This run uses the IHP SG13G2 PDK with a modified .lib file. The gates' delay, capacitance and power values were changed, so the results differ from those of the original IHP SG13G2. The other PDK files (.lef, .gds, wire RC) are unchanged.

### config.mk
export PLATFORM = ihp-sg13g2
export DESIGN_NAME = eight_bit_divider
export DESIGN_NICKNAME = d
export VERILOG_FILES = /design/src/rtl/eight_bit_divider.sv
export SDC_FILE = /design/constraint.sdc
export NUM_CORES = 1
export LEC_CHECK = 0
export ABC_AREA = 1
export BUFFER_PORTS_ARGS = -buffer_cell sg13g2_buf_2
export CAP_MARGIN = 20
export CORE_MARGIN = 20
export CORE_UTILIZATION = 53
export CTS_BUF_LIST = sg13g2_buf_4 sg13g2_buf_8
export DETAILED_ROUTE_END_ITERATION = 16
export LIB_FILES = /design/modified/sg13g2_stdcell_typ_1p20V_25C.lib
export PLACE_DENSITY = 0.77
export SLEW_MARGIN = 15
export SYNTH_ARGS = -nofsm -noshare
export SYNTH_HDL_FRONTEND = slang
export SYNTH_SLANG_ARGS = --single-unit
### constraint.sdc
create_clock -name clk -period 1 [get_ports clk]
set_input_delay 0 -clock clk [delete_from_list [all_inputs] [get_ports clk]]
set_output_delay 0 -clock clk [all_outputs]
set_load 0.01 [all_outputs]
### src/rtl/eight_bit_divider.sv
// eight_bit_divider
// Sequential 8-bit unsigned restoring divider. One shift-and-trial-subtract
// step is performed per clock for 8 clocks. The final step raises a
// one-cycle done pulse together with the quotient and remainder.
// Ports:
//   clk          rising-edge clock
//   rst          synchronous active-high reset (highest priority)
//   start        request strobe, accepted only while idle
//   dividend     8-bit unsigned dividend, sampled on the accepting edge
//   divisor      8-bit unsigned divisor, sampled on the accepting edge
//   busy         high while a division is iterating
//   done         one-cycle completion pulse
//   quotient     result quotient, held until the next completion
//   remainder    result remainder, held until the next completion
//   div_by_zero  set with done when the divisor was zero, held likewise
module eight_bit_divider (
    input  logic       clk,
    input  logic       rst,
    input  logic       start,
    input  logic [7:0] dividend,
    input  logic [7:0] divisor,
    output logic       busy,
    output logic       done,
    output logic [7:0] quotient,
    output logic [7:0] remainder,
    output logic       div_by_zero
);

    typedef enum logic {
        IDLE = 1'b0,
        RUN  = 1'b1
    } state_t;

    state_t     state_q, state_d;
    logic [2:0] cnt_q, cnt_d;
    logic [8:0] r_q, r_d;          // partial remainder
    logic [7:0] q_q, q_d;          // dividend/quotient shift register
    logic [7:0] d_q, d_d;          // latched divisor
    logic [7:0] quotient_q, quotient_d;
    logic [7:0] remainder_q, remainder_d;
    logic       dbz_q, dbz_d;
    logic       done_q, done_d;

    // Single iteration datapath
    logic [8:0] trial;
    logic [8:0] trial_diff;
    logic       trial_ok;
    logic [8:0] r_step;
    logic [7:0] q_step;

    always_comb begin
        trial      = {r_q[7:0], q_q[7]};
        trial_diff = trial - {1'b0, d_q};
        trial_ok   = (trial >= {1'b0, d_q});
        r_step     = trial_ok ? trial_diff : trial;
        q_step     = {q_q[6:0], trial_ok};
    end

    always_comb begin
        state_d     = state_q;
        cnt_d       = cnt_q;
        r_d         = r_q;
        q_d         = q_q;
        d_d         = d_q;
        quotient_d  = quotient_q;
        remainder_d = remainder_q;
        dbz_d       = dbz_q;
        done_d      = 1'b0;

        case (state_q)
            IDLE: begin
                if (start) begin
                    if (divisor == 8'd0) begin
                        // Divide by zero completes on the accepting edge
                        // without entering RUN.
                        quotient_d  = 8'hFF;
                        remainder_d = dividend;
                        dbz_d       = 1'b1;
                        done_d      = 1'b1;
                    end else begin
                        d_d     = divisor;
                        q_d     = dividend;
                        r_d     = 9'd0;
                        cnt_d   = 3'd7;
                        state_d = RUN;
                    end
                end
            end
            RUN: begin
                r_d   = r_step;
                q_d   = q_step;
                cnt_d = cnt_q - 3'd1;
                if (cnt_q == 3'd0) begin
                    quotient_d  = q_step;
                    remainder_d = r_step[7:0];
                    dbz_d       = 1'b0;
                    done_d      = 1'b1;
                    state_d     = IDLE;
                end
            end
            default: begin
                state_d = IDLE;
            end
        endcase
    end

    always_ff @(posedge clk) begin
        if (rst) begin
            state_q     <= IDLE;
            cnt_q       <= 3'd0;
            r_q         <= 9'd0;
            q_q         <= 8'd0;
            d_q         <= 8'd0;
            quotient_q  <= 8'd0;
            remainder_q <= 8'd0;
            dbz_q       <= 1'b0;
            done_q      <= 1'b0;
        end else begin
            state_q     <= state_d;
            cnt_q       <= cnt_d;
            r_q         <= r_d;
            q_q         <= q_d;
            d_q         <= d_d;
            quotient_q  <= quotient_d;
            remainder_q <= remainder_d;
            dbz_q       <= dbz_d;
            done_q      <= done_d;
        end
    end

    assign busy        = (state_q == RUN);
    assign done        = done_q;
    assign quotient    = quotient_q;
    assign remainder   = remainder_q;
    assign div_by_zero = dbz_q;

endmodule

### ihp-sg13g2_excerpts/config.mk
# Some lines of ihp-sg13g2/config.mk
# The design's config.mk overrides what is set with ?=.
export DONT_USE_CELLS += \
sg13g2_lgcp_1 \
sg13g2_sighold \
sg13g2_slgcp_1 \
sg13g2_dfrbp_2
export IO_PLACER_V ?= Metal2
export IO_PLACER_H ?= Metal3
export MIN_ROUTING_LAYER    ?= Metal2
export MAX_ROUTING_LAYER    ?= Metal5
### ihp-sg13g2_excerpts/tech.lef
# Some lines of ihp-sg13g2/lef/sg13g2_tech.lef
LAYER Metal1
  TYPE ROUTING ;
  DIRECTION HORIZONTAL ;
  PITCH 0.42 ;
  WIDTH 0.16 ;
END Metal1
LAYER Metal2
  TYPE ROUTING ;
  DIRECTION VERTICAL ;
  PITCH 0.48 ;
  WIDTH 0.20 ;
END Metal2
LAYER Metal3
  TYPE ROUTING ;
  DIRECTION HORIZONTAL ;
  PITCH 0.42 ;
  WIDTH 0.20 ;
END Metal3
LAYER Metal4
  TYPE ROUTING ;
  DIRECTION VERTICAL ;
  PITCH 0.48 ;
  WIDTH 0.20 ;
END Metal4
LAYER Metal5
  TYPE ROUTING ;
  DIRECTION HORIZONTAL ;
  PITCH 0.42 ;
  WIDTH 0.20 ;
END Metal5
# Some lines of ihp-sg13g2/lef/sg13g2_stdcell.lef
SITE CoreSite
  CLASS CORE ;
  SIZE 0.48 BY 3.78 ;
END CoreSite
### ihp-sg13g2_excerpts/setRC.tcl
# Some lines of ihp-sg13g2/setRC.tcl
# Resistance in kohm and capacitance in pF, per um of wire. Final timing uses extracted values instead.
set_layer_rc -layer Metal2 -resistance 2.53519E-03 -capacitance 1.69121E-04
set_layer_rc -layer Metal3 -resistance 1.54329E-03 -capacitance 1.82832E-04
set_layer_rc -layer Metal4 -resistance 6.31424E-04 -capacitance 1.66454E-04
set_layer_rc -layer Metal5 -resistance 6.84051E-04 -capacitance 8.57431E-05
set_wire_rc -signal -resistance 2.07259E-03 -capacitance 1.73072E-04
set_wire_rc -clock -resistance 2.48603E-03 -capacitance 1.44812E-04
### ihp-sg13g2_excerpts/modified/cells.lib
/* modified .lib: these are not the original PDK's values */
/* An excerpt, not the whole library; the values are the modified ones that the flow read. It holds,
   for a selection of cell families, the type with the most instances after synthesis (run 1). It
   also covers part of the worst setup path after layout (run 1). Some of that path's arcs have
   their delay table, with only the index points near the path's slews and loads. Further tables are
   examples, with their first few index points only. Other cells, attributes and tables are omitted.
   */
/* /design/modified/sg13g2_stdcell_typ_1p20V_25C.lib (modified) */
library (sg13g2_stdcell_typ_1p20V_25C) {
  delay_model : table_lookup;
  capacitive_load_unit (1,pf);
  leakage_power_unit : "1pW";
  time_unit : "1ns";
  voltage_unit : "1V";
  nom_voltage : 1.2;
  power_lut_template (POWER_7x7ds1) {
    variable_1 : input_transition_time;
    variable_2 : total_output_net_capacitance;
  }
  lu_table_template (TIMING_DELAY_7x7ds1) {
    variable_1 : input_net_transition;
    variable_2 : total_output_net_capacitance;
  }
  power_lut_template (passive_POWER_7x1ds1) {
    variable_1 : input_transition_time;
  }
  cell (sg13g2_a21o_1) {
    area : 12.7008;
    cell_leakage_power : 394.157;
    pin (X) {
      direction : "output";
      function : "((A1*A2)+B1)";
      max_capacitance : 0.3;
      timing () {
        related_pin : "A1";
        timing_sense : positive_unate;
        timing_type : combinational;
        cell_rise (TIMING_DELAY_7x7ds1) {
          index_1 ("0.0186, 0.0966, 0.174");
          index_2 ("0.001, 0.0234");
          values ( \
            "0.0759226, 0.142372", \
            "0.109644, 0.176211", \
            "0.133543, 0.201166" \
          );
        }
      }
    }
    pin (A1) {
      direction : "input";
      capacitance : 0.00252735;
    }
    pin (A2) {
      direction : "input";
      capacitance : 0.00261083;
    }
    pin (B1) {
      direction : "input";
      capacitance : 0.00244742;
    }
  }
  cell (sg13g2_buf_1) {
    area : 7.2576;
    cell_leakage_power : 176.507;
    pin (X) {
      direction : "output";
      function : "A";
      max_capacitance : 0.3;
      timing () {
        related_pin : "A";
        timing_sense : positive_unate;
        timing_type : combinational;
        cell_rise (TIMING_DELAY_7x7ds1) {
          index_1 ("0.0186, 0.0966");
          index_2 ("0.001, 0.0234");
          values ( \
            "0.0452278, 0.104937", \
            "0.0755066, 0.135797" \
          );
        }
      }
    }
    pin (A) {
      direction : "input";
      capacitance : 0.00248973;
    }
  }
  cell (sg13g2_dfrbpq_1) {
    area : 48.9888;
    cell_leakage_power : 883.193;
    pin (Q) {
      direction : "output";
      function : "IQ";
      max_capacitance : 0.3;
    }
    pin (CLK) {
      direction : "input";
      capacitance : 0.00204956;
      internal_power () {
        rise_power (passive_POWER_7x1ds1) {
          index_1 ("0.0186, 0.0966, 0.174");
          values ( \
            "0.00883744, 0.0085284, 0.00854952" \
          );
        }
      }
    }
    pin (D) {
      direction : "input";
      capacitance : 0.00105052;
    }
    pin (RESET_B) {
      direction : "input";
      capacitance : 0.00376413;
    }
    ff (IQ,IQN) {
      clear : "RESET_B'";
      clocked_on : "CLK";
      next_state : "D";
    }
  }
  cell (sg13g2_dfrbpq_2) {
    area : 50.8032;
    pin (Q) {
      direction : "output";
      function : "IQ";
      max_capacitance : 0.6;
      timing () {
        related_pin : "CLK";
        timing_sense : non_unate;
        timing_type : rising_edge;
        cell_fall (TIMING_DELAY_7x7ds1) {
          index_1 ("0.0186, 0.0966");
          index_2 ("0.001, 0.0468");
          values ( \
            "0.16346, 0.224586", \
            "0.200286, 0.261341" \
          );
        }
      }
    }
    pin (CLK) {
      direction : "input";
      capacitance : 0.0020565;
    }
    pin (D) {
      direction : "input";
      capacitance : 0.00105323;
    }
    pin (RESET_B) {
      direction : "input";
      capacitance : 0.00379673;
    }
    ff (IQ,IQN) {
      clear : "RESET_B'";
      clocked_on : "CLK";
      next_state : "D";
    }
  }
  cell (sg13g2_inv_1) {
    area : 5.4432;
    cell_leakage_power : 139.867;
    pin (Y) {
      direction : "output";
      function : "!(A)";
      max_capacitance : 0.3;
      internal_power () {
        related_pin : "A";
        rise_power (POWER_7x7ds1) {
          index_1 ("0.0186, 0.0966, 0.174");
          index_2 ("0.001, 0.0234");
          values ( \
            "0.00118433, 0.00152297", \
            "0.00118398, 0.00133446", \
            "0.00132709, 0.00129102" \
          );
        }
      }
    }
    pin (A) {
      direction : "input";
      capacitance : 0.00278143;
    }
  }
  cell (sg13g2_inv_2) {
    area : 7.2576;
    pin (Y) {
      direction : "output";
      function : "!(A)";
      max_capacitance : 0.6;
      timing () {
        related_pin : "A";
        timing_sense : negative_unate;
        timing_type : combinational;
        cell_rise (TIMING_DELAY_7x7ds1) {
          index_1 ("0.0186, 0.0966");
          index_2 ("0.001, 0.0468");
          values ( \
            "0.0160936, 0.0758719", \
            "0.0302971, 0.114044" \
          );
        }
      }
    }
    pin (A) {
      direction : "input";
      capacitance : 0.00550463;
    }
  }
  cell (sg13g2_nand2_1) {
    area : 7.2576;
    cell_leakage_power : 176.303;
    pin (Y) {
      direction : "output";
      function : "!(A*B)";
      max_capacitance : 0.3;
      internal_power () {
        related_pin : "B";
        rise_power (POWER_7x7ds1) {
          index_1 ("0.0186, 0.0966");
          index_2 ("0.001, 0.0234");
          values ( \
            "0.00141943, 0.00152679", \
            "0.00130842, 0.00142773" \
          );
        }
      }
    }
    pin (A) {
      direction : "input";
      capacitance : 0.0023376;
    }
    pin (B) {
      direction : "input";
      capacitance : 0.00241228;
    }
  }
  cell (sg13g2_nand2b_2) {
    area : 14.5152;
    pin (Y) {
      direction : "output";
      function : "!(!A_N*B)";
      max_capacitance : 0.6;
      timing () {
        related_pin : "A_N";
        timing_sense : positive_unate;
        timing_type : combinational;
        cell_fall (TIMING_DELAY_7x7ds1) {
          index_1 ("0.0186, 0.0966, 0.174");
          index_2 ("0.001, 0.0468");
          values ( \
            "0.0606338, 0.135528", \
            "0.0881186, 0.163174", \
            "0.106948, 0.182928" \
          );
        }
      }
      timing () {
        related_pin : "B";
        timing_sense : negative_unate;
        timing_type : combinational;
        cell_fall (TIMING_DELAY_7x7ds1) {
          index_1 ("0.0186, 0.0966");
          index_2 ("0.001, 0.0468, 0.078");
          values ( \
            "0.0197975, 0.0929491, 0.140989", \
            "0.0349548, 0.122671, 0.171253" \
          );
        }
      }
    }
    pin (A_N) {
      direction : "input";
      capacitance : 0.00178174;
    }
    pin (B) {
      direction : "input";
      capacitance : 0.00454868;
    }
  }
  cell (sg13g2_nand4_1) {
    area : 10.8864;
    pin (Y) {
      direction : "output";
      function : "!(A*B*C*D)";
      max_capacitance : 0.3;
      timing () {
        related_pin : "C";
        timing_sense : negative_unate;
        timing_type : combinational;
        cell_fall (TIMING_DELAY_7x7ds1) {
          index_1 ("0.0186, 0.0966");
          index_2 ("0.001, 0.0234");
          values ( \
            "0.0570166, 0.185122", \
            "0.0754848, 0.206713" \
          );
        }
      }
    }
    pin (A) {
      direction : "input";
      capacitance : 0.00232553;
    }
    pin (B) {
      direction : "input";
      capacitance : 0.00243838;
    }
    pin (C) {
      direction : "input";
      capacitance : 0.00245355;
    }
    pin (D) {
      direction : "input";
      capacitance : 0.00242947;
    }
  }
  cell (sg13g2_nor4_2) {
    area : 21.7728;
    cell_leakage_power : 486.865;
    pin (Y) {
      direction : "output";
      function : "!(A+B+C+D)";
      max_capacitance : 0.6;
      timing () {
        related_pin : "A";
        timing_sense : negative_unate;
        timing_type : combinational;
        cell_rise (TIMING_DELAY_7x7ds1) {
          index_1 ("0.0186, 0.0966");
          index_2 ("0.001, 0.0468");
          values ( \
            "0.132333, 0.459476", \
            "0.162625, 0.490423" \
          );
        }
      }
    }
    pin (A) {
      direction : "input";
      capacitance : 0.00477987;
    }
    pin (B) {
      direction : "input";
      capacitance : 0.00474524;
    }
    pin (C) {
      direction : "input";
      capacitance : 0.00470781;
    }
    pin (D) {
      direction : "input";
      capacitance : 0.0045932;
    }
  }
  cell (sg13g2_o21ai_1) {
    area : 9.072;
    cell_leakage_power : 362.19;
    pin (Y) {
      direction : "output";
      function : "!((A1+A2)*B1)";
      max_capacitance : 0.3;
      timing () {
        related_pin : "A1";
        timing_sense : negative_unate;
        timing_type : combinational;
        cell_rise (TIMING_DELAY_7x7ds1) {
          index_1 ("0.0186, 0.0966, 0.174");
          index_2 ("0.001, 0.0234, 0.039");
          values ( \
            "0.0561469, 0.187847, 0.278027", \
            "0.0800926, 0.215067, 0.305484", \
            "0.0956626, 0.238363, 0.329111" \
          );
        }
      }
    }
    pin (A1) {
      direction : "input";
      capacitance : 0.00354013;
    }
    pin (A2) {
      direction : "input";
      capacitance : 0.00350763;
    }
    pin (B1) {
      direction : "input";
      capacitance : 0.00337011;
    }
  }
  cell (sg13g2_or2_1) {
    area : 9.072;
    cell_leakage_power : 162.002;
    pin (X) {
      direction : "output";
      function : "(A+B)";
      max_capacitance : 0.3;
      timing () {
        related_pin : "A";
        timing_sense : positive_unate;
        timing_type : combinational;
        cell_rise (TIMING_DELAY_7x7ds1) {
          index_1 ("0.0186, 0.0966");
          index_2 ("0.001, 0.0234");
          values ( \
            "0.0467844, 0.101543", \
            "0.0776302, 0.132823" \
          );
        }
      }
    }
    pin (A) {
      direction : "input";
      capacitance : 0.00237;
    }
    pin (B) {
      direction : "input";
      capacitance : 0.00220524;
    }
  }
  cell (sg13g2_tiehi) {
    area : 7.2576;
    cell_leakage_power : 140.52;
    pin (L_HI) {
      direction : "output";
      function : "1";
    }
  }
  cell (sg13g2_xnor2_1) {
    area : 14.5152;
    cell_leakage_power : 354.476;
    pin (Y) {
      direction : "output";
      function : "!(A^B)";
      max_capacitance : 0.3;
      timing () {
        related_pin : "A";
        timing_sense : non_unate;
        timing_type : combinational;
        cell_rise (TIMING_DELAY_7x7ds1) {
          index_1 ("0.0186, 0.0966, 0.174");
          index_2 ("0.001, 0.0234, 0.039");
          values ( \
            "0.0576599, 0.1976, 0.292928", \
            "0.0868541, 0.231698, 0.327412", \
            "0.10499, 0.261149, 0.35769" \
          );
        }
      }
    }
    pin (A) {
      direction : "input";
      capacitance : 0.00612775;
    }
    pin (B) {
      direction : "input";
      capacitance : 0.00554626;
    }
  }
}
# results with the modified .lib
The excerpt's cells in the synthesized netlist (run 1):

Cells by type
* inv_1: number 70, total area 381.0 um^2
* nand2_1: number 68, total area 493.5 um^2
* dfrbpq_1: number 46, total area 2253.5 um^2
* o21ai_1: number 38, total area 344.7 um^2
* inv_2: number 11, total area 79.8 um^2
* a21o_1: number 10, total area 127.0 um^2
* nand2b_2: number 8, total area 116.1 um^2
* nand4_1: number 7, total area 76.2 um^2
* xnor2_1: number 6, total area 87.1 um^2
* buf_1: number 4, total area 29.0 um^2
* nor4_2: number 2, total area 43.5 um^2
* or2_1: number 1, total area 9.1 um^2
* tiehi: number 1, total area 7.3 um^2
* other types (12): number 71, total area 772.9 um^2
* total: number 343, total area 4820.8 um^2

Worst setup path after layout (run 1), arc by arc:

Extracted parasitics: loads include the wires, and delays are computed at the effective capacitance, not at the whole load.

* kind: register to register
* clock arrival at the launching flip-flop: 0.2045 ns

Arcs
* dfrbpq_2: pins CLK -> Q, edge in and out rise -> fall, wire delay to the input 0.0000 ns, input transition 0.0370 ns, load capacitance 0.0110 pF, arc delay 0.1855 ns
* nand2b_2: pins A_N -> Y, edge in and out fall -> fall, wire delay to the input 0.0000 ns, input transition 0.0298 ns, load capacitance 0.0131 pF, arc delay 0.0843 ns
* nand3_1: pins A -> Y, edge in and out fall -> rise, wire delay to the input 0.0002 ns, input transition 0.0390 ns, load capacitance 0.0090 pF, arc delay 0.0405 ns
* buf_1: pins A -> X, edge in and out rise -> rise, wire delay to the input 0.0000 ns, input transition 0.0396 ns, load capacitance 0.0076 pF, arc delay 0.0710 ns
* buf_1: pins A -> X, edge in and out rise -> rise, wire delay to the input 0.0001 ns, input transition 0.0367 ns, load capacitance 0.0048 pF, arc delay 0.0625 ns
* buf_1: pins A -> X, edge in and out rise -> rise, wire delay to the input 0.0000 ns, input transition 0.0270 ns, load capacitance 0.0048 pF, arc delay 0.0586 ns
* buf_1: pins A -> X, edge in and out rise -> rise, wire delay to the input 0.0001 ns, input transition 0.0266 ns, load capacitance 0.0043 pF, arc delay 0.0572 ns
* buf_1: pins A -> X, edge in and out rise -> rise, wire delay to the input 0.0000 ns, input transition 0.0249 ns, load capacitance 0.0051 pF, arc delay 0.0585 ns
* buf_1: pins A -> X, edge in and out rise -> rise, wire delay to the input 0.0000 ns, input transition 0.0274 ns, load capacitance 0.0060 pF, arc delay 0.0618 ns
* buf_1: pins A -> X, edge in and out rise -> rise, wire delay to the input 0.0001 ns, input transition 0.0305 ns, load capacitance 0.0044 pF, arc delay 0.0588 ns
* buf_1: pins A -> X, edge in and out rise -> rise, wire delay to the input 0.0000 ns, input transition 0.0252 ns, load capacitance 0.0029 pF, arc delay 0.0529 ns
* nand4_1: pins C -> Y, edge in and out rise -> fall, wire delay to the input 0.0000 ns, input transition 0.0202 ns, load capacitance 0.0072 pF, arc delay 0.0931 ns
* nand3b_1: pins C -> Y, edge in and out fall -> rise, wire delay to the input 0.0000 ns, input transition 0.0883 ns, load capacitance 0.0077 pF, arc delay 0.0588 ns
* nand2b_2: pins B -> Y, edge in and out rise -> fall, wire delay to the input 0.0001 ns, input transition 0.0448 ns, load capacitance 0.0056 pF, arc delay 0.0328 ns
* inv_2: pins A -> Y, edge in and out fall -> rise, wire delay to the input 0.0000 ns, input transition 0.0243 ns, load capacitance 0.0017 pF, arc delay 0.0180 ns

* data arrival time: 1.1999 ns
* required time: 1.0986 ns
* slack: -0.1013 ns

# results with the modified .lib
==> results.md, run 1 <==
- Nets: 505
- Global Route Usage Sum: 6.97%
- Hold Slack: 0.0170 ns
- Post-DP HPWL: 6940 µm
- I/O Pins: 38
- Maxcap violations: 0
- Setup ws final: -0.101 ns
- Crit path top cell by count: buf_1
- Max stage delay on crit path: 0.19 ns
- Synthesized instance count: 343
- Top post-synthesis cells by area: dfrbpq_1 (47%), nand2_1 (10%), inv_1 (7.9%), o21ai_1 (7.2%), nand3_1 (4.9%)
- Slew HR: 91.8%
- Worst hold start: dividend[4]
- Hold-critical path depth: 5
- Fin area: between 6000 and 7000 µm²
- Initial Utilization: 55.9%
- CTS root buf: buf_4
- Ratio of cells with drive above 1 in the final layout: 20.8%
- Chip Height: 135 µm
- Die ar.: 18300 µm²
- HP Class: in -> reg
- R2r startpoint: d_q[1]$_SDFFE_PP0P_
- CTS tree: built
- Setup slack at placement: -0.0585 ns
- Num Clock Sinks: 46
- Register area share after synthesis: 46.7%
- R2r endpoint: remainder[1]$_SDFFE_PP0P_
- Worst-path cell chain: nand2b_2, nand3_1, buf_1, buf_1, buf_1, buf_1, buf_1, buf_1, buf_1, buf_1, nand4_1, nand3b_1, nand2b_2, inv_2
- Core ar.: 8620 µm²
- DR iter-0 viols: 134
- Arr. time, crit path: ~1.2 ns
- Synth top area share: 46.7%
- CTS Buf Count: 9
- Worst Hold Path EP: q_q[4]$_SDFFE_PP0P_
- Worst vdd ir: 6570 µV
- Slew at the pin with the worst max-slew slack: 0.207 ns
- DRC Markers: 0
- Die Wd: 135 µm
- Commonest non-fill, non-tap cells in the layout: inv_1 (70), nand2_1 (64), buf_1 (47)
- CP Launch Type: flop
- Seq cells post-synth: between 40 and 50
- GPL Wtd Cong: 0.504
- Fillcell total: 437
- Leakage power: 413 nW
- Post-DRT Antenna Nets: 0
- Status: finished with violations
- Synth Area per Inst: 14.1 µm²
- Depth of the most critical reg-to-reg path: 14
- Top fanout value on the critical path: 3
- Placed instance area: between 5000 and 6000 µm²
- Reg-to-reg setup timing slack: -0.10 ns
- Ys Warns: 1
- Worst-path clk slew: 0.04 ns
- Critical-path top delay cell: dfrbpq_2
- Yosys top cell by area: dfrbpq_1
- Power per cell area: 585 nW/µm²
- Remaining global-route overflow: 0
- Clock Skew: approximately 0.0064 ns
- Mapped cell area: between 4000 and 5000 µm²
- CP Capture Type: flop
- Worst path required time: about 1.1 ns
- Worst skew pair latency: 0.21 ns
- Max-fanout violation count: 0
- Vias per inst: 4.98
- N_taps: 0
- Unrepaired setup endpoints after global routing: yes
- Initial antenna violation count: 0
- Fin. max-slew vios: 0
- Synth cell types: 25
- Total wire length: 8990 µm
- Largest net degree at the start of global routing: 9
- Violated checks: negative setup slack
- Critical path class: reg -> reg
- Layout Cells excl Fill: 486
- Diodes inserted: 0
- Count of input and output buffers: 37
- Number of global-route vias before repair: 2349
- Final Hold Violating Endpoints: 0
- DP Cell Count: 454
- Vias: ~2400
- Avg WL per Cell: 18.5 µm
- Synth Flop Type: dfrbpq_1
- Row cnt: 24
- Max Clk Rate: 0.908 GHz
- DR pass1 iterations: 4
- Most common cell after layout, fill and taps aside: inv_1
- Area growth syn-to-layout: 26.6%
- Clock buffer depth: 2
- Final setup viols: 18
- First-pass GRT wire length: 14000 µm
- Post-layout util: a little over two thirds
- CTS HTree Levels: 3
- Final period utilization: 110%
- Tmin final: 1.10 ns
==> synthesized netlist by cell type (7+ instances only) <==
library cell	n
a21o_1	10
dfrbpq_1	46
inv_1	70
inv_2	11
nand2_1	68
nand2_2	16
nand2b_1	7
nand2b_2	8
nand3_1	26
nand3b_1	7
nand4_1	7
o21ai_1	38
==> state kept, by name (all words and copies together) (netlist names) <==
signal,count
done,1
busy,1
r_q,8
d_q,8
q_q,8
div_by_zero,1
quotient,8
remainder,8
cnt_q,3
==> layer usage <==
layer | vias to the layer above | part of all wire, % | track usage (%) | wire [µm]
Metal1 | 1331 | - | - | -
Metal2 | 1035 | 53 | 18.4 | 4770
Metal3 | 51 | 42 | 10.5 | 3810
Metal4 | 3 | 4.3 | 0.0262 | 386
Metal5 | - | 0.26 | 0 | 23
==> power by group <==
part	total [mW]	switching [mW]	internal (mW)
clock	0.626	0.351	0.275
combinational	0.742	0.453	0.289
sequential	2.20	0.0522	2.15
total	3.57	0.857	2.71
==> per-stage QoR <==
stage | setup TNS (ns) | total power, mW
after floorplan | 0 | 2.64
after detailed placement | -0.832 | 2.89
final | -1.23 | 3.57
after CTS | -0.860 | 3.56
after global routing | -2.76 | 3.76
after global placement | 0 | 2.86
==> layout make-up <==
class | count | area [µm²] | share of cell area (%)
clock buffers | 9 | 131 | 2.14
clock inverters | 2 | 10.9 | 0.178
inverters | 83 | 486 | 7.96
multi-input cells | 203 | 1960 | 32.1
flip-flops and latches | 46 | 2260 | 37.0
tie cells | 46 | 334 | 5.47
repair buffers | 97 | 925 | 15.2
==> how the worst max path moves through the flow <==
stage / startpoint / endpoint / slack, ns / cells past startpoint
2_1_floorplan: r_q[0]$_SDFFE_PP0P_ / remainder[7]$_SDFFE_PP0P_ / 0.05 / 20
5_1_grt: d_q[1]$_SDFFE_PP0P_ / remainder[2]$_SDFFE_PP0P_ / -0.17 / 19
4_1_cts: d_q[1]$_SDFFE_PP0P_ / remainder[3]$_SDFFE_PP0P_ / -0.06 / 19
6_report: d_q[1]$_SDFFE_PP0P_ / remainder[1]$_SDFFE_PP0P_ / -0.10 / 14
3_3_place_gp: d_q[1]$_SDFFE_PP0P_ / remainder[6]$_SDFFE_PP0P_ / 0.02 / 19
3_5_place_dp: r_q[0]$_SDFFE_PP0P_ / remainder[3]$_SDFFE_PP0P_ / -0.06 / 20
==> kinds of logic (layout without fill, tap and decap cells) <==
group / Yosys count / after routing / share of synthesized area (%)
compound gates: 50 / 50 / 10.2
xor+xnor: 10 / 10 / 3.01
buf+inv: 93 / 191 / 12.8
flops: 46 / 46 / 46.7
simple gates: 143 / 143 / 27.1
other cells: 1 / 46 / 0.151
==> repair_timing <==
action | CTS | global route
hold endpoints to repair | 7 | 1
gates resized for setup | 4 | 5
pin swaps | 3 | 7
hold buffers | 5 | 1
setup endpoints to repair | 18 | 24
setup buffers | 10 | 5
==> critical path, delay by kind of cell (launching register included) <==
family                 cells  cell delay [ns]
buffers and inverters      9             0.50
and+or+nand+nor            5             0.30
DFF                        1             0.19
Power figures use the tool's default switching activity.
==> run 2, diff against run 1 <==
ABC_AREA = unset   (was 1)
CORE_UTILIZATION = 54   (was 53)
GPL_ROUTABILITY_DRIVEN = 0   (was unset)
PLACE_DENSITY = 0.78   (was 0.77)
clock period = 0.95 ns   (was 1 ns; I/O delays follow)
# results with the modified .lib
==> results.md, run 2 <==
- DRC Markers: 0 (unchanged)
- Setup ws final: -0.408 ns (-0.307 ns)
- Largest family of logic cells by synthesized area: simple AND/OR/NAND/NOR gates
- Global Route Usage Sum: 8.17% (+1.2 points)
- Clock Skew: 0.00676 ns (+0.000336 ns)
- Clock buffer depth: 2 (unchanged)
- Top post-synthesis cells by area: dfrbpq_1 (46%), nor2_1 (6.4%), o21ai_1 (6.3%), nand2_1 (6.2%), a21oi_1 (5.7%)
- Top fanout value on the critical path: 4 (+1)
- Synth cell types: 30 (+20%)
- Worst-path cell chain: nor2b_2, a221oi_1, buf_2, buf_1, a221oi_1, nor2_2, buf_1, mux2_2, or4_1, nand3_1
- CP Capture Type: flop
- Vias per inst: 5.37 (+7.8%)
- Count of input and output buffers: 37 (unchanged)
- XOR/XNOR share of the synthesized area: 2.96% (-0.053 points)
- Violated checks: negative setup slack
- Final period utilization: 143% (+33 points)
- Maxcap violations: 0 (unchanged)
- Chip Height: 135 µm (about the same)
- R2r startpoint: d_q[1]$_SDFFE_PP0P_
- Leakage power: 313 nW (-24%)
- Largest net degree at the start of global routing: 9 (unchanged)
- Status: finished with violations
- Mapped cell area: 4910 µm² (+1.8%)
- Slew HR: 90.7% (-1.0 points)
- Commonest non-fill, non-tap cells in the layout: buf_1 (92), buf_2 (53), tiehi (46)
- Simple-Gate Fraction of Synth Area: 29.2% (+2.1 points)
- Power, Total: 3.82 mW (+7.1%)
- First-pass GRT wire length: 16900 µm (+21%)
- Seq cells post-synth: 46 (unchanged)
- R2r endpoint: remainder[7]$_SDFFE_PP0P_
- Worst vdd ir: 7660 µV (+17%)
- Post-DRT Antenna Nets: 0 (unchanged)
- Synth top area share: 45.9% (-0.83 points)
- Synthesized instance count: 332 (-3.2%)
- Final Hold Violating Endpoints: 0 (unchanged)
- Worst-path clk slew: 0.04 ns (about the same)
- Avg WL per Cell: 20.3 µm (+9.5%)
- Most common cell in the netlist: dfrbpq_1
- Hold-critical path depth: 3 (-2)
- Worst hold start: dividend[6]
- Initial antenna violation count: 0 (unchanged)
- Initial Utilization: 56.9% (+1.0 points)
- Unrepaired setup endpoints after global routing: yes
- Critical-path top delay cell: dfrbpq_2
- Critical path class: reg -> reg
- Worst Hold Path EP: q_q[6]$_SDFFE_PP0P_
- Max Clk Rate: 0.736 GHz (-19%)
- Die Wd: 135 µm (about the same)
- Ys Warns: 1 (unchanged)
- Die ar.: 18300 µm² (about the same)
- I/O Pins: 38 (unchanged)
- CTS root buf: buf_4
- Depth of the most critical reg-to-reg path: 10 (-4)
- CP Launch Type: flop
- Remaining global-route overflow: 0 (unchanged)
- Tmin final: 1.36 ns (+0.257 ns)
- Compound-Gate Fraction of Synth Area: 14.9% (+4.7 points)
- Final setup viols: 18 (unchanged)
- Reg-to-reg setup timing slack: -0.41 ns (-0.31 ns)
- Fillcell total: 351 (-20%)
- Worst skew pair latency: 0.20 ns (about the same)
- Setup slack at placement: -0.407 ns (-0.349 ns)
- Synth Area per Inst: 14.8 µm² (+5.2%)
- Register area share after synthesis: 45.9% (-0.83 points)
- Max-fanout violation count: 0 (unchanged)
- Ratio of cells with drive above 1 in the final layout: 22.4% (+1.6 points)
- Hold Slack: 0.00818 ns (-0.00882 ns)
- Num Clock Sinks: 46 (unchanged)
- Multiplexer area fraction after synthesis: 3.73% (+3.7 points)
- DR iter-0 viols: 159 (+19%)
- N_taps: 0 (unchanged)
- CTS HTree Levels: 3 (unchanged)
- CTS tree: built
- Power per cell area: 546 nW/µm² (-6.7%)
- Worst path required time: 1.04 ns (-0.06 ns)
- Nets: 558 (+10%)
- Post-DP HPWL: 8380 µm (+21%)
- Max stage delay on crit path: 0.19 ns (about the same)
- Fin. max-slew vios: 0 (unchanged)
- Synth Flop Type: dfrbpq_1
- Synth cell count leaders: dfrbpq_1 (46), nor2_1 (43), nand2_1 (42)
- DR pass1 iterations: 4 (unchanged)
- Area growth syn-to-layout: 42.7%
- Diodes inserted: 0 (unchanged)
- Core ar.: 8620 µm² (unchanged)
- Total wire length: 11000 µm (+23%)
- Yosys top cell by area: dfrbpq_1
- CTS Buf Count: 9 (unchanged)
- Vias: 2920 (+21%)
- Number of global-route vias before repair: 2884 (+23%)
- Slew at the pin with the worst max-slew slack: 0.232 ns (+0.0256 ns)
- Row cnt: 24 (unchanged)
- HP Class: in -> reg
- Arr. time, crit path: 1.45 ns (+0.25 ns)
- Most common cell after layout, fill and taps aside: buf_1
[run 2: cell types whose count changed after synthesis, sizes merged, moves of 8 or more]
cell,change
nor2,+42
mux2,+10
and2,+8
nand2,-42
inv,-72
a21oi,+31
nor2b,+20
nor4,+9
nand3,-17
a21o,-8
[run 2: area by class of cell]
class	instances	area, µm²	area share, %
Timing Repair Buffer	164	1510	21.6
Sequential cell	46	2260	32.3
Clock inverter	7	38.1	0.544
Clock buffer	9	131	1.87
Multi-Input combinational cell	261	2670	38.1
Tie cell	46	334	4.77
Inverter	11	59.9	0.855
[run 2: worst max-delay path: cells and delay by family (launching register included)]
| kind | cells | cell delay (ns) |
|---|---|---|
| buf+inv | 3 | 0.25 |
| mux | 1 | 0.18 |
| simple gates | 4 | 0.42 |
| flops | 1 | 0.19 |
| compound gates | 2 | 0.21 |
[run 2: worst max path at each step]
stage,endpoint,slack (ns),startpoint,cells past startpoint
finish,remainder[7]$_SDFFE_PP0P_,-0.41,d_q[1]$_SDFFE_PP0P_,10
global route,remainder[1]$_SDFFE_PP0P_,-0.50,d_q[0]$_SDFFE_PP0P_,9
CTS,remainder[5]$_SDFFE_PP0P_,-0.39,d_q[0]$_SDFFE_PP0P_,8
detailed placement,remainder[7]$_SDFFE_PP0P_,-0.41,d_q[1]$_SDFFE_PP0P_,7
global placement,remainder[5]$_SDFFE_PP0P_,-0.34,d_q[0]$_SDFFE_PP0P_,7
floorplan,remainder[7]$_SDFFE_PP0P_,-0.30,d_q[0]$_SDFFE_PP0P_,7
[run 2: timing repair]
item / CTS / global route
setup buffers: 10 / 12
gates resized for setup: 10 / 49
hold endpoints to repair: 7 / 0
hold buffers: 7 / 0
endpoints found under the setup margin: 21 / 29
pin swaps: 17 / 24
[run 2: cell families after synthesis]
group | Yosys count
XOR/XNOR | 10
AND/OR/NAND/NOR | 165
flip-flops | 46
AO/OA/AOI/OAI | 76
other | 1
buffers and inverters | 24
multiplexers | 10
[run 2: layer usage]
metal	part of all wire (%)	routed length, µm	vias to the layer above	GRT usage (%)
Metal3	42	4640	89	12.6
Metal5	0	0	-	0
Metal1	-	-	1552	-
Metal4	4.8	529	0	0.0262
Metal2	53	5860	1279	21.2
[run 2: power breakdown]
part           internal, mW  switching (mW)
Sequential             2.23          0.0587
Combinational         0.369           0.460
Clock                 0.303           0.401
[run 2: through the flow]
stage | instances | TNS [ns] | utilization (%) | area (µm²)
final | 544 | -6.52 | 81.2 | 7000
after global placement | 502 | -6.21 | 73.0 | 6300
after detailed placement | 502 | -7.31 | 73.0 | 6300
after CTS | 535 | -6.09 | 77.6 | 6690
after floorplan | 377 | -4.26 | - | 5250
after global routing | 544 | -8.24 | 81.2 | 7000
==> run 3, diff against run 2 <==
BUFFER_PORTS_ARGS = unset   (was -buffer_cell sg13g2_buf_2)
CORE_UTILIZATION = 58   (was 54)
DONT_BUFFER_PORTS = 1   (was unset)
PLACE_DENSITY = 0.77   (was 0.78)
# results with the modified .lib
==> results.md, run 3 (synthesis results as in run 2) <==
- Status: finished with violations
- Violated checks: max-fanout violations, negative setup slack
- Die Wd: 132 µm (-2.5%)
- WL Metal4: 855 µm (+62%)
- Vias per inst: 5.82 (+8.5%)
- Initial Utilization: 61.6% (+4.7 points)
- DRC Markers: 0 (unchanged)
- Arr. time, crit path: 1.45 ns (about the same)
- Count of input and output buffers: 0 (-100%)
- Area growth syn-to-layout: 37.8%
- Diodes inserted: 0 (unchanged)
- R2r endpoint: remainder[6]$_SDFFE_PP0P_
- CTS Buf Count: 9 (unchanged)
- Layout Cells excl Fill: 515 (-5.3%)
- Initial antenna violation count: 0 (unchanged)
- Global Route Usage Sum: 8.48% (+0.31 points)
- Worst hold start: rst
- Fin. max-slew vios: 0 (unchanged)
- Worst-path clk slew: 0.04 ns (about the same)
- Reg-to-reg setup timing slack: -0.41 ns (about the same)
- Core ar.: 7970 µm² (-7.6%)
- Setup ws final: -0.408 ns (+0.000129 ns)
- Setup TNS: -6.85 ns (-0.333 ns)
- CTS root buf: buf_4
- R2r startpoint: r_q[1]$_SDFFE_PP0P_
- Remaining global-route overflow: 0 (unchanged)
- Worst vdd ir: 4640 µV (-39%)
- Critical path class: reg -> reg
- I/O Pins: 38 (unchanged)
- Power, Total: 3.81 mW (-0.34%)
- Max-fanout violation count: 1 (+1)
- Ratio of cells with drive above 1 in the final layout: 13.8% (-8.6 points)
- Post-DP HPWL: 8280 µm (-1.2%)
- Final period utilization: 143% (about the same)
- Slew HR: 79.5% (-11 points)
- Die ar.: 17400 µm² (-4.9%)
- Clock buffer depth: 2 (unchanged)
- CTS HTree Levels: 3 (unchanged)
- Depth of the most critical reg-to-reg path: 9 (-1)
- Max stage delay on crit path: 0.21 ns (+0.02 ns)
- Slew at the pin with the worst max-slew slack: 0.515 ns (+0.283 ns)
- Tmin final: 1.36 ns (-0.000129 ns)
- WL Metal3: 4800 µm (+3.6%)
- Worst skew pair latency: 0.21 ns (about the same)
- HP Class: in -> reg
- Worst Hold Path EP: remainder[3]$_SDFFE_PP0P_
- Worst-path cell chain: buf_2, nor2b_2, nand2b_1, o21ai_1, buf_1, a221oi_1, mux2_1, a22oi_1, o21ai_1
- Post-DRT Antenna Nets: 0 (unchanged)
- CP Launch Type: flop
- Total wire length: 12000 µm (+9.0%)
- Final setup viols: 29 (+11)
- Unrepaired setup endpoints after global routing: yes
- DR iter-0 viols: 254 (+60%)
- Num Clock Sinks: 46 (unchanged)
- Max Clk Rate: 0.736 GHz (about the same)
- Largest net degree at the start of global routing: 36 (+27)
- Hold-critical path depth: 4 (+1)
- Top fanout value on the critical path: 5 (+1)
- Vias: 2999 (+2.7%)
- DR pass1 iterations: 5 (+1)
- Worst path required time: 1.05 ns (about the same)
- DP Cell Count: 459 (-8.6%)
- Chip Height: 132 µm (-2.5%)
- WL Metal2: 6360 µm (+8.6%)
- Critical-path top delay cell: mux2_1
- Crit path from: r_q[1]$_SDFFE_PP0P_
- First-pass GRT wire length: 16800 µm (-0.60%)
- Maxcap violations: 0 (unchanged)
- Clock Skew: 0.00460 ns (-0.00216 ns)
- Avg WL per Cell: 23.3 µm (+15%)
- Crit path top cell by count: o21ai_1
- Row cnt: 23 (-4.2%)
- Nets: 529 (-5.2%)
- Commonest non-fill, non-tap cells in the layout: buf_1 (99), tiehi (46), dfrbpq_1 (43)
- Most common cell after layout, fill and taps aside: buf_1
- CTS tree: built
- Power per cell area: 563 nW/µm² (+3.2%)
- Leakage power: 251 nW (-20%)
- CP Capture Type: flop
- Number of global-route vias before repair: 2745 (-4.8%)
- N_taps: 0 (unchanged)
- Final Hold Violating Endpoints: 0 (unchanged)
[run 3: routing by layer]
metal,part of all wire (%),up-vias,global-route usage (%)
Metal2,53,1352,22.2
Metal1,-,1494,-
Metal5,0,-,0
Metal3,40,153,12.7
Metal4,7.1,0,0.243
[run 3: repair_timing]
action                                  4_1_cts  5_1_grt
endpoints found under the hold margin        35       30
hold buffers                                  4       14
gates resized for setup                      11       35
pin swaps                                    12       35
endpoints found under the setup margin       23       29
setup buffers                                10       13
[run 3: stage by stage]
step	setup slack (ns)	instance area (µm²)	hold WS (ns)	util [%]
3_3_place_gp	-0.332	5910	0.0787	74.1
5_1_grt	-0.543	6760	0.00984	84.9
4_1_cts	-0.380	6250	-0.136	78.4
3_5_place_dp	-0.402	5910	0.0864	74.1
6_report	-0.408	6760	0.0131	84.9
2_1_floorplan	-0.300	5250	0.0589	-
[run 3: power breakdown]
group | switching [mW] | internal (mW) | total, mW
Clock | 0.414 | 0.303 | 0.717
Combinational | 0.448 | 0.344 | 0.792
Sequential | 0.0708 | 2.23 | 2.30
Total | 0.933 | 2.88 | 3.81
[run 3: final cells by class]
class	instances	area (µm²)
Clock buffer	9	131
Inverter	11	59.9
Sequential cell	46	2260
Timing Repair Buffer	135	1280
Multi-Input combinational cell	261	2660
Tie cell	46	334
Fill cell	308	1210
Clock inverter	7	38.1
[run 3: worst max path at each step]
stage                                           end  depth (start not counted)  slack [ns]
after detailed placement  remainder[5]$_SDFFE_PP0P_                          8       -0.40
after CTS                 remainder[5]$_SDFFE_PP0P_                          8       -0.38
after global placement    remainder[7]$_SDFFE_PP0P_                          8       -0.33
final                     remainder[6]$_SDFFE_PP0P_                          9       -0.41
after global routing      remainder[5]$_SDFFE_PP0P_                          8       -0.54
after floorplan           remainder[7]$_SDFFE_PP0P_                          7       -0.30
[run 3: critical path: cells and delay by family (launching register included)]
family | cells | cell delay, ns
AO/OA/AOI/OAI | 4 | 0.42
AND/OR/NAND/NOR | 2 | 0.25
multiplexers | 1 | 0.21
flip-flops | 1 | 0.19
buffers and inverters | 2 | 0.18
